**src/rtl/alu_pkg.sv**
```systemverilog
// Shared ALU opcodes and default datapath width.
package alu_pkg;

  localparam int WIDTH_DEF = 8;

  typedef enum logic [2:0] {
    OP_PASS = 3'b000,
    OP_ADD  = 3'b001,
    OP_SUB  = 3'b010,
    OP_MUL  = 3'b011,
    OP_DIV  = 3'b100,
    OP_MOD  = 3'b101,
    OP_AND  = 3'b110,
    OP_OR   = 3'b111
  } op_e;

endpackage

```
**src/rtl/alu_core.sv**
```systemverilog
// Combinational ALU datapath: result and divide-by-zero flag.
module alu_core
  import alu_pkg::*;
#(
  parameter int WIDTH = WIDTH_DEF
) (
  input  logic [2:0]       ctrl,
  input  logic [WIDTH-1:0] a,
  input  logic [WIDTH-1:0] b,
  output logic [WIDTH-1:0] res,
  output logic             dz
);

  logic bzero;
  op_e  op;

  assign bzero = (b == '0);
  assign op    = op_e'(ctrl);

  // Divide by zero yields all ones for DIV and A for MOD.
  always_comb begin
    res = '0;
    dz  = 1'b0;
    unique case (op)
      OP_PASS: res = a;
      OP_ADD:  res = a + b;
      OP_SUB:  res = a - b;
      OP_MUL:  res = a * b;
      OP_DIV: begin
        dz  = bzero;
        res = bzero ? '1 : a / b;
      end
      OP_MOD: begin
        dz  = bzero;
        res = bzero ? a : a % b;
      end
      OP_AND:  res = a & b;
      OP_OR:   res = a | b;
      default: res = '0;
    endcase
  end

endmodule

```
**src/rtl/alu_top.sv**
```systemverilog
// Registered single-cycle ALU wrapper around alu_core.
module alu_top
  import alu_pkg::*;
#(
  parameter int WIDTH = WIDTH_DEF
) (
  input  logic             clk_i,
  input  logic             rst_i,
  input  logic [2:0]       ctrl_i,
  input  logic [WIDTH-1:0] data0_i,
  input  logic [WIDTH-1:0] data1_i,
  output logic [WIDTH-1:0] result_o,
  output logic             div0_o
);

  logic [WIDTH-1:0] res;
  logic             dz;

  alu_core #(.WIDTH(WIDTH)) u_core (
    .ctrl (ctrl_i),
    .a    (data0_i),
    .b    (data1_i),
    .res  (res),
    .dz   (dz)
  );

  always_ff @(posedge clk_i) begin
    if (rst_i) begin
      result_o <= '0;
      div0_o   <= 1'b0;
    end else begin
      result_o <= res;
      div0_o   <= dz;
    end
  end

endmodule

```
**config.mk**
```make
export PLATFORM = ihp-sg13g2
export DESIGN_NAME = alu_top
export DESIGN_NICKNAME = d
export VERILOG_FILES = /design/src/rtl/alu_pkg.sv /design/src/rtl/alu_core.sv /design/src/rtl/alu_top.sv
export SDC_FILE = /design/constraint.sdc
export NUM_CORES = 1
export LEC_CHECK = 0
export BUFFER_PORTS_ARGS = -buffer_cell sg13g2_buf_1
export CAP_MARGIN = 30
export CORE_UTILIZATION = 50
export CTS_CLUSTER_DIAMETER = 80
export DETAILED_ROUTE_END_ITERATION = 6
export GPL_TIMING_DRIVEN = 0
export PLACE_DENSITY = 0.66
export RECOVER_POWER = 50
export SYNTH_ARGS = -nofsm -noshare
export SYNTH_HDL_FRONTEND = slang
export SYNTH_SLANG_ARGS = --single-unit
```
**constraint.sdc**
```tcl
create_clock -name clk_i -period 9.59 [get_ports clk_i]
set_input_delay 1.918 -clock clk_i [delete_from_list [all_inputs] [get_ports clk_i]]
set_output_delay 1.918 -clock clk_i [all_outputs]
set_load 0.01 [all_outputs]
```
==> results of run 1 <==
[synth_stat cells]
cell type and count:
nor2b_1 10, nand3_1 38, and3_1 8, a21oi_2 6, or3_1 5, or2_1 21
nand2b_1 26, mux2_1 7, a221oi_1 32, nor2b_2 1, nor3_1 25, nor2_2 1
xnor2_1 67, nor2_1 77, a21o_2 4, and4_1 6, nand4_1 17, nand3b_1 7
nor3_2 1, a22oi_1 23, nor4_2 5, o21ai_1 90, a21o_1 26, buf_1 48
buf_2 15, nand2_1 97, and2_1 24, tiehi 1, dfrbpq_1 9, buf_4 8
a21oi_1 63, buf_8 7, nand2_2 1, inv_1 30, xor2_1 18, or4_1 6
nor4_1 14, buf_16 1
[layout by cell type, fill, tap and decap left out, types with 8 or more instances in the layout]
| cell type | n |
|---|---|
| inv_1 | 31 |
| xnor2_1 | 67 |
| nand3_1 | 38 |
| nor4_1 | 14 |
| and3_1 | 8 |
| nor3_1 | 25 |
| a21o_1 | 26 |
| a221oi_1 | 32 |
| nor2_1 | 77 |
| a21oi_1 | 63 |
| a22oi_1 | 23 |
| nor2b_1 | 10 |
| buf_4 | 11 |
| o21ai_1 | 90 |
| buf_1 | 120 |
| and2_1 | 24 |
| tiehi | 9 |
| buf_2 | 15 |
| nand2b_1 | 26 |
| or2_1 | 21 |
| nand4_1 | 17 |
| nand2_1 | 97 |
| dfrbpq_1 | 9 |
| xor2_1 | 18 |
[through the flow]
step | setup slack [ps] | hold slack, ps
4_1_cts | 1150 | 1980
2_1_floorplan | 2900 | 2090
3_3_place_gp | 2140 | 2150
3_5_place_dp | 995 | 2150
5_1_grt | 557 | 2000
6_report | 1100 | 1980
[state kept, by name, indices dropped and copies added, names as in the netlist]
register,count
div0_o,1
result_o,8
[cells by family (layout without fill, tap and decap cells)]
family,after synthesis,count (layout)
AOI/OAI and AO/OA,244,244
xor gates and xnor gates,85,85
buffers and inverters,109,185
DFF,9,9
muxes,7,7
other,1,9
and+or+nand+nor,390,390
[power by group through the flow]
stage | clock network, W | registers (W) | logic (W)
after floorplan | 0 | 0.0000583 | 0.000177
after global placement | 0 | 0.0000572 | 0.000221
after detailed placement | 0 | 0.0000572 | 0.000233
after CTS | 0.0000198 | 0.0000567 | 0.000234
after global routing | 0.0000218 | 0.0000568 | 0.000261
final | 0.0000197 | 0.0000567 | 0.000239
[worst max-delay path, delay by kind of cell]
family / cells / cell delay, ps
buf+inv: 18 / 2250
compound gates: 19 / 2840
xor+xnor: 1 / 130
simple gates: 9 / 1400
[area by class of cell]
cell class,instances,area [um2]
plain buffers,79,811
clock buffers,3,43.5
clock inverters,1,5.44
fillers,1084,7540
inverters,30,163
multi-input cells,726,7430
flip-flops and latches,9,441
tie cells,9,65.3
repair buffers,72,523
[layer usage]
metal / up-vias / share of wire, %
Metal1: 3133 / -
Metal4: 10 / 11
Metal3: 447 / 44
Metal2: 3042 / 45
Metal5: - / 0.30
[worst min path at each step]
stage	end	slack, ps	cells past startpoint
5_1_grt	result_o[4]	2000	3
3_5_place_dp	result_o[7]	2150	1
4_1_cts	result_o[4]	1980	3
6_report	result_o[4]	1980	3
2_1_floorplan	div0_o	2090	0
3_3_place_gp	result_o[4]	2150	1
==> results.tsv, run 1 <==
metric	value	unit
synthTopCellsByArea	xnor2_1, o21ai_1, nand2_1, a21oi_1, nor2_1	
area_delta_synth_final	7.11	%
die-area	28300	um2
finalWirelength	25900	um
synth-compound-area-share	29.1	%
yosysTopAreaCell	xnor2_1	
slew_headroom	86.0	%
required	9640	ps
ir_worst_vdd	0.000460	V
finalHoldViolCount	0	
post_drt_via_cell_ratio	7.14	
yosysWarnings	1	
die_w	168	um
drt-metal2-wl	11600	um
crit_path_frequent_cell	buf_1	
fp-row-count	34	
cts_tree	done	
worstPathArrival	8540	ps
cts_htree_levels	1	
core	17000	um2
synthSimpleGateAreaFrac	39.5	%
synth_comb_area_leader	simple AND/OR/NAND/NOR gates	
cts_resized	0	
avgSynthCellArea	10.5	um2
min_from	rst_i	
dp_cells	925	
cts_buffer_depth	2	
synthMuxAreaShare	1.43	%
post-route-period-util	88.6	%
cp_max_fo	8	
antenna_left	0	
rsz0062_at_grt	false	
instances_no_fill	929	
dieHeight	168	um
grt_max_degree	9	
drive_gt1_share	5.71	%
clkPwrFrac	6.2	%
clock_sinks	9	
taps	0	
synth.distinct_cells	38	
post-route-util	55.7	%
ys_seq_area_share	4.98	%
synthCells	845	
crit_path_start	data1_i[6]	
numCtsBuffers	3	
grtUsagemetal3	18.8	%
status	finished clean	
dp.final_hpwl	21600	um
crit_type	in2reg	
synth-xor-area-share	13.9	%
p_int	0.000162	W
post-route-min-period	8490	ps
slowest_stage	nor4_2	
use_metal4	0.662	%
max_slew.worst_pin.slew	351	ps
metal3_length	11500	um
hold_class	in2reg	
cts.clk_slew.worst_paths	40	ps
first_global_vias	6135	
grt_pass1_wl	40500	um
setup_tns	0	ps
synth_top_area_share	11.0	%
swShare	48.3	%
antenna_found_initial	0	
p_sw	0.000152	W
drv_fanout	0	
drt-initial-drc-count	748	
nets	951	
grt_overflow	0	
final-max-slew-violation-count	0	
grtUsagemetal2	30.4	%
synth_area	8860	um2
n_antenna_cell	0	
cts_hold_buf	0	
vias	6632	
portBuffers	18	
max_stage_delay	290	ps
seqPwrFrac	18.0	%
gp_congestion	0.503	
cellPowerDensity	33.2	nW/um2
ioPinCount	30	
grt_use_total	12.1	%
wl_metal4	2780	um
stdcell_area	9490	um2
combPwrFrac	75.7	%
end_kind	flop	
fmax	118	MHz
place_area	9440	um2
setup_viol	0	
start_util	52.0	%
grt.busiest_layer	Metal2	
total_power	0.000315	W
dr.pass1.iters	5	
cp-endpoint	result_o[5]	
root_buffer	buf_4	
start_kind	input pin	
drc	0	
leakage	499	nW
cap_violations	0	
post_cts.repair.setup_buffers	0	
ys_ff_latch	9	
wl_per_cell	27.9	um
Power figures use the tool's default switching activity.
==> inputs of run 2 (changes only) <==
--- a/config.mk
+++ b/config.mk
@@ -7,11 +7,10 @@
 export LEC_CHECK = 0
 export BUFFER_PORTS_ARGS = -buffer_cell sg13g2_buf_1
 export CAP_MARGIN = 30
-export CORE_UTILIZATION = 50
+export CORE_UTILIZATION = 25
 export CTS_CLUSTER_DIAMETER = 80
 export DETAILED_ROUTE_END_ITERATION = 6
 export GPL_TIMING_DRIVEN = 0
-export PLACE_DENSITY = 0.66
 export RECOVER_POWER = 50
 export SYNTH_ARGS = -nofsm -noshare
 export SYNTH_HDL_FRONTEND = slang
==> run 2 against run 1 <==
  * Highest routed layer unchanged
  * Die area rose by 76%
  * Combinational power barely moved
  * Sequential power barely moved
  * Critical path depth did not move
  * Wire length rose by 2.7%
  * Cell count did not move
==> results.tsv, run 2 (synthesis gave the netlist of run 1 again) <==
metric	value	unit	change
largest_reg_flops	8		unchanged
cp_max_fo	8		unchanged
rsz0062_at_grt	false		unchanged
status	finished clean		unchanged
dp.final_hpwl	22400	um	was 21600 um
cts.clk_slew.worst_paths	20	ps	was 40 ps
cts_buffer_depth	2		unchanged
cellPowerDensity	34.6	nW/um2	was 33.2 nW/um2
ir_worst_vdd	0.000672	V	was 0.000460 V
finalWirelength	26600	um	was 25900 um
hold_class	in2reg		unchanged
drive_gt1_share	5.71	%	unchanged
max_stage_delay	310	ps	was 290 ps
fillers	2491		was 1084
wl_per_cell	28.6	um	was 27.9 um
grt_overflow	0		unchanged
fmax	117	MHz	was 118 MHz
slew_headroom	84.8	%	was 86.0%
drc	0		unchanged
post_cts.repair.setup_buffers	0		unchanged
area_delta_synth_final	7.42	%	was 7.11%
finalHoldViolCount	0		unchanged
grt_max_degree	9		unchanged
first_global_vias	6161		was 6135
start_kind	input pin		unchanged
core	34800	um2	was 17000 um2
stdcell_area	9510	um2	was 9490 um2
grt_pass1_wl	41400	um	was 40500 um
portBuffers	18		unchanged
crit_type	in2reg		unchanged
clock_sinks	9		unchanged
cap_violations	0		unchanged
final_common_cell	buf_1		unchanged
cts_resized	0		unchanged
dp_cells	925		unchanged
post_drt_via_cell_ratio	7.02		was 7.14
root_buffer	buf_8		was buf_4
start_util	25.5	%	was 52.0%
drv_fanout	0		unchanged
die-area	49800	um2	was 28300 um2
final-max-slew-violation-count	0		unchanged
nets	951		unchanged
gp_congestion	0.483		was 0.503
post-route-period-util	89.4	%	was 88.6%
instances_no_fill	929		unchanged
vias	6521		was 6632
antenna_found_initial	0		unchanged
end_kind	flop		unchanged
crit_buf_inv	18		unchanged
cts_hold_buf	0		unchanged
n_antenna_cell	0		unchanged
post-route-min-period	8570	ps	was 8490 ps
antenna_left	0		unchanged
setup_viol	0		unchanged
cts_htree_levels	1		unchanged
crit_path_frequent_cell	buf_1		unchanged
leakage	1600	nW	was 499 nW
fp-row-count	49		was 34
total_power	0.000329	W	was 0.000315 W
final_cell_mix	buf_1, nand2_1, o21ai_1		unchanged
setup_tns	0	ps	unchanged
taps	0		unchanged
ioPinCount	30		unchanged
dieHeight	223	um	was 168 um
place_area	9440	um2	unchanged
slowest_stage	a221oi_1		was nor4_2
drt-initial-drc-count	497		was 748
reg_top3	result_o: 8 flops, div0_o: 1 flops		unchanged
grt_use_total	6.90	%	was 12.1%
die_w	223	um	was 168 um
required	9590	ps	was 9640 ps
regMostFlops	result_o		unchanged
worstPathArrival	8570	ps	was 8540 ps
cts_tree	done		unchanged
critPathTopFamily	compound AO/OA/AOI/OAI gates		unchanged
max_slew.worst_pin.slew	381	ps	was 351 ps
dr.pass1.iters	4		was 5
numCtsBuffers	3		unchanged
[run 2: cell count changes in the layout (fill, tap and decap cells not counted)]
cell   previous run  this run
buf_4            11         8
buf_8             7        10
[run 2: metrics by stage]
stage,worst slack [ps],hold slack [ps],utilization (%)
after global placement,2250,2150,26.0
after floorplan,2900,2090,-
after detailed placement,997,2150,27.1
after global routing,579,2030,27.4
after CTS,1110,2020,27.4
final,1020,2020,27.4
[run 2: worst paths after layout]
check             cells after the start  slack (ps)        from     endpoint
setup / recovery                     47        1020  data1_i[6]  result_o[0]
hold / removal                        4        2020       rst_i  result_o[0]
[run 2: cell type report]
cell class	instances	area, um2	area share [%]
Timing Repair Buffer	72	523	5.49
Clock buffer	3	70.8	0.744
Multi-Input combinational cell	726	7430	78.1
Clock inverter	1	5.44	0.0572
Inverter	30	163	1.72
Buffer	79	811	8.53
Sequential cell	9	441	4.63
Tie cell	9	65.3	0.687
[run 2: per-layer routing]
metal   up-vias  global-route usage, %  wire (um)
Metal3      354                   11.2      12200
Metal1     3123                      -          -
Metal5        -                      0         87
Metal2     3032                   16.4      11900
Metal4       12                  0.558       2400
[run 2: power by group]
part / switching [W] / internal, W / total (W)
sequential: 0.000000436 / 0.0000564 / 0.0000568
clock: 0.00000912 / 0.0000233 / 0.0000339
combinational: 0.000144 / 0.0000943 / 0.000239
total: 0.000154 / 0.000174 / 0.000329
==> inputs of run 3 (changes only) <==
--- a/config.mk
+++ b/config.mk
@@ -11,6 +11,7 @@
 export CTS_CLUSTER_DIAMETER = 80
 export DETAILED_ROUTE_END_ITERATION = 6
 export GPL_TIMING_DRIVEN = 0
+export MAX_ROUTING_LAYER = Metal4
 export RECOVER_POWER = 50
 export SYNTH_ARGS = -nofsm -noshare
 export SYNTH_HDL_FRONTEND = slang
==> run 3 against run 2 <==
  * Utilization unchanged
  * Worst hold slack got worse by 4.3 ps
  * Critical path depth unchanged
  * Via count rose by 0.26%
  * Sequential power is essentially flat
  * Largest power group unchanged
  * Largest cell class unchanged
  * Combinational power about the same
  * Final area stayed put
  * Cell count unchanged
==> results.tsv, run 3 (synthesis gave the netlist of run 1 again) <==
metric	value	unit	change
cp_max_fo	8		unchanged
wl_metal4	2500	um	was 2400 um
crit_type	in2reg		unchanged
n_antenna_cell	0		unchanged
wl_per_cell	28.7	um	was 28.6 um
crit_path_frequent_cell	buf_1		unchanged
hold_depth	4		unchanged
post-route-period-util	89.1	%	was 89.4%
cts_resized	0		unchanged
worstPathArrival	8540	ps	was 8570 ps
fillers	2491		unchanged
required	9590	ps	about the same
slew_headroom	82.7	%	was 84.8%
p_sw	0.000154	W	about the same
cap_violations	0		unchanged
ioPinCount	30		unchanged
taps	0		unchanged
max_stage_delay	300	ps	was 310 ps
post-route-min-period	8540	ps	was 8570 ps
cellPowerDensity	34.6	nW/um2	about the same
fmax	117	MHz	about the same
drc	0		unchanged
cts_hold_buf	0		unchanged
grt_overflow	0		unchanged
p_int	0.000174	W	about the same
final_common_cell	buf_1		unchanged
swShare	46.7	%	about the same
regMostFlops	result_o		unchanged
end_kind	flop		unchanged
die_w	223	um	unchanged
finalHoldViolCount	0		unchanged
rsz0062_at_grt	false		unchanged
drt-initial-drc-count	522		was 497
drive_gt1_share	5.71	%	unchanged
start_util	25.5	%	unchanged
die-area	49800	um2	unchanged
max_slew.worst_pin.slew	433	ps	was 381 ps
setup_tns	0	ps	unchanged
metal3_length	12400	um	was 12200 um
post-route-util	27.4	%	unchanged
seqPwrFrac	17.2	%	was 17.3%
slowest_stage	a221oi_1		unchanged
total_power	0.000330	W	was 0.000329 W
grt_use_total	9.55	%	was 6.90%
largest_reg_flops	8		unchanged
root_buffer	buf_8		unchanged
final-max-slew-violation-count	0		unchanged
dr.pass1.iters	5		was 4
area_delta_synth_final	7.42	%	unchanged
hold_class	in2reg		unchanged
combPwrFrac	72.5	%	about the same
setup_viol	0		unchanged
vias	6538		was 6521
antenna_left	0		unchanged
final_cell_mix	buf_1, nand2_1, o21ai_1		unchanged
cts.clk_slew.worst_paths	20	ps	about the same
post_cts.repair.setup_buffers	0		unchanged
clkPwrFrac	10.3	%	about the same
highest_layer	Metal4		was Metal5
numCtsBuffers	3		unchanged
fp-row-count	49		unchanged
start_kind	input pin		unchanged
core	34800	um2	unchanged
drv_fanout	0		unchanged
min_from	rst_i		unchanged
grt_pass1_wl	41500	um	was 41400 um
dieHeight	223	um	unchanged
clock_sinks	9		unchanged
finalWirelength	26600	um	about the same
drt-metal2-wl	11700	um	was 11900 um
cts_htree_levels	1		unchanged
grt_max_degree	9		unchanged
nets	951		unchanged
gp_congestion	0.597		was 0.483
post_drt_via_cell_ratio	7.04		was 7.02
portBuffers	18		unchanged
cts_buffer_depth	2		unchanged
first_global_vias	6195		was 6161
leakage	1600	nW	unchanged
status	finished clean		unchanged
ir_worst_vdd	0.000672	V	about the same
reg_top3	result_o: 8 flops, div0_o: 1 flops		unchanged
hold-path-endpoint	result_o[0]		unchanged
cts_tree	done		unchanged
antenna_found_initial	0		unchanged
dp.final_hpwl	22400	um	unchanged
==> run 3: cell counts in the layout (fill, tap and decap cells not counted) <==
Identical to the previous run, type by type.
==> run 3: metal layers <==
metal | vias to the layer above | GRT usage, %
Metal5 | - | -
Metal4 | 0 | 0.602
Metal3 | 388 | 11.2
Metal2 | 3024 | 16.4
Metal1 | 3126 | -
==> run 3: layout make-up <==
| class | count | area (um2) | area share (%) |
|---|---|---|---|
| plain buffers | 79 | 811 | 8.53 |
| flip-flops and latches | 9 | 441 | 4.63 |
| multi-input cells | 726 | 7430 | 78.1 |
| tie cells | 9 | 65.3 | 0.687 |
| inverters | 30 | 163 | 1.72 |
| clock buffers | 3 | 70.8 | 0.744 |
| clock inverters | 1 | 5.44 | 0.0572 |
| repair buffers | 72 | 523 | 5.49 |
==> run 3: stage by stage <==
stage               cells  hold slack, ps  worst slack, ps  instance area [um2]
floorplan             853            2090             2900                 8910
global placement      871            2150             2250                 9040
detailed placement    925            2150              997                 9440
CTS                   929            2020             1110                 9510
global route          929            2030              578                 9510
finish                929            2020             1050                 9510
==> run 3: power groups by stage <==
stage | clock network [W] | registers [W] | logic (W)
final | 0.0000339 | 0.0000568 | 0.000239
after global routing | 0.0000345 | 0.0000570 | 0.000262
after CTS | 0.0000331 | 0.0000568 | 0.000234
after detailed placement | 0 | 0.0000572 | 0.000233
after global placement | 0 | 0.0000572 | 0.000223
after floorplan | 0 | 0.0000583 | 0.000177
==> run 3: worst max path at each step <==
stage | from | to | slack, ps
floorplan | data1_i[4] | result_o[0] | 2900
global placement | data1_i[6] | result_o[0] | 2250
detailed placement | data1_i[6] | result_o[0] | 1000
CTS | data1_i[6] | result_o[0] | 1110
global route | data1_i[6] | result_o[5] | 580
finish | data1_i[6] | result_o[5] | 1050
==> run 3: critical path, delay by kind of cell <==
family | cells | cell delay, ps
and+or+nand+nor | 10 | 1410
AOI/OAI and AO/OA | 18 | 2860
xor gates and xnor gates | 1 | 120
buffers and inverters | 18 | 2240
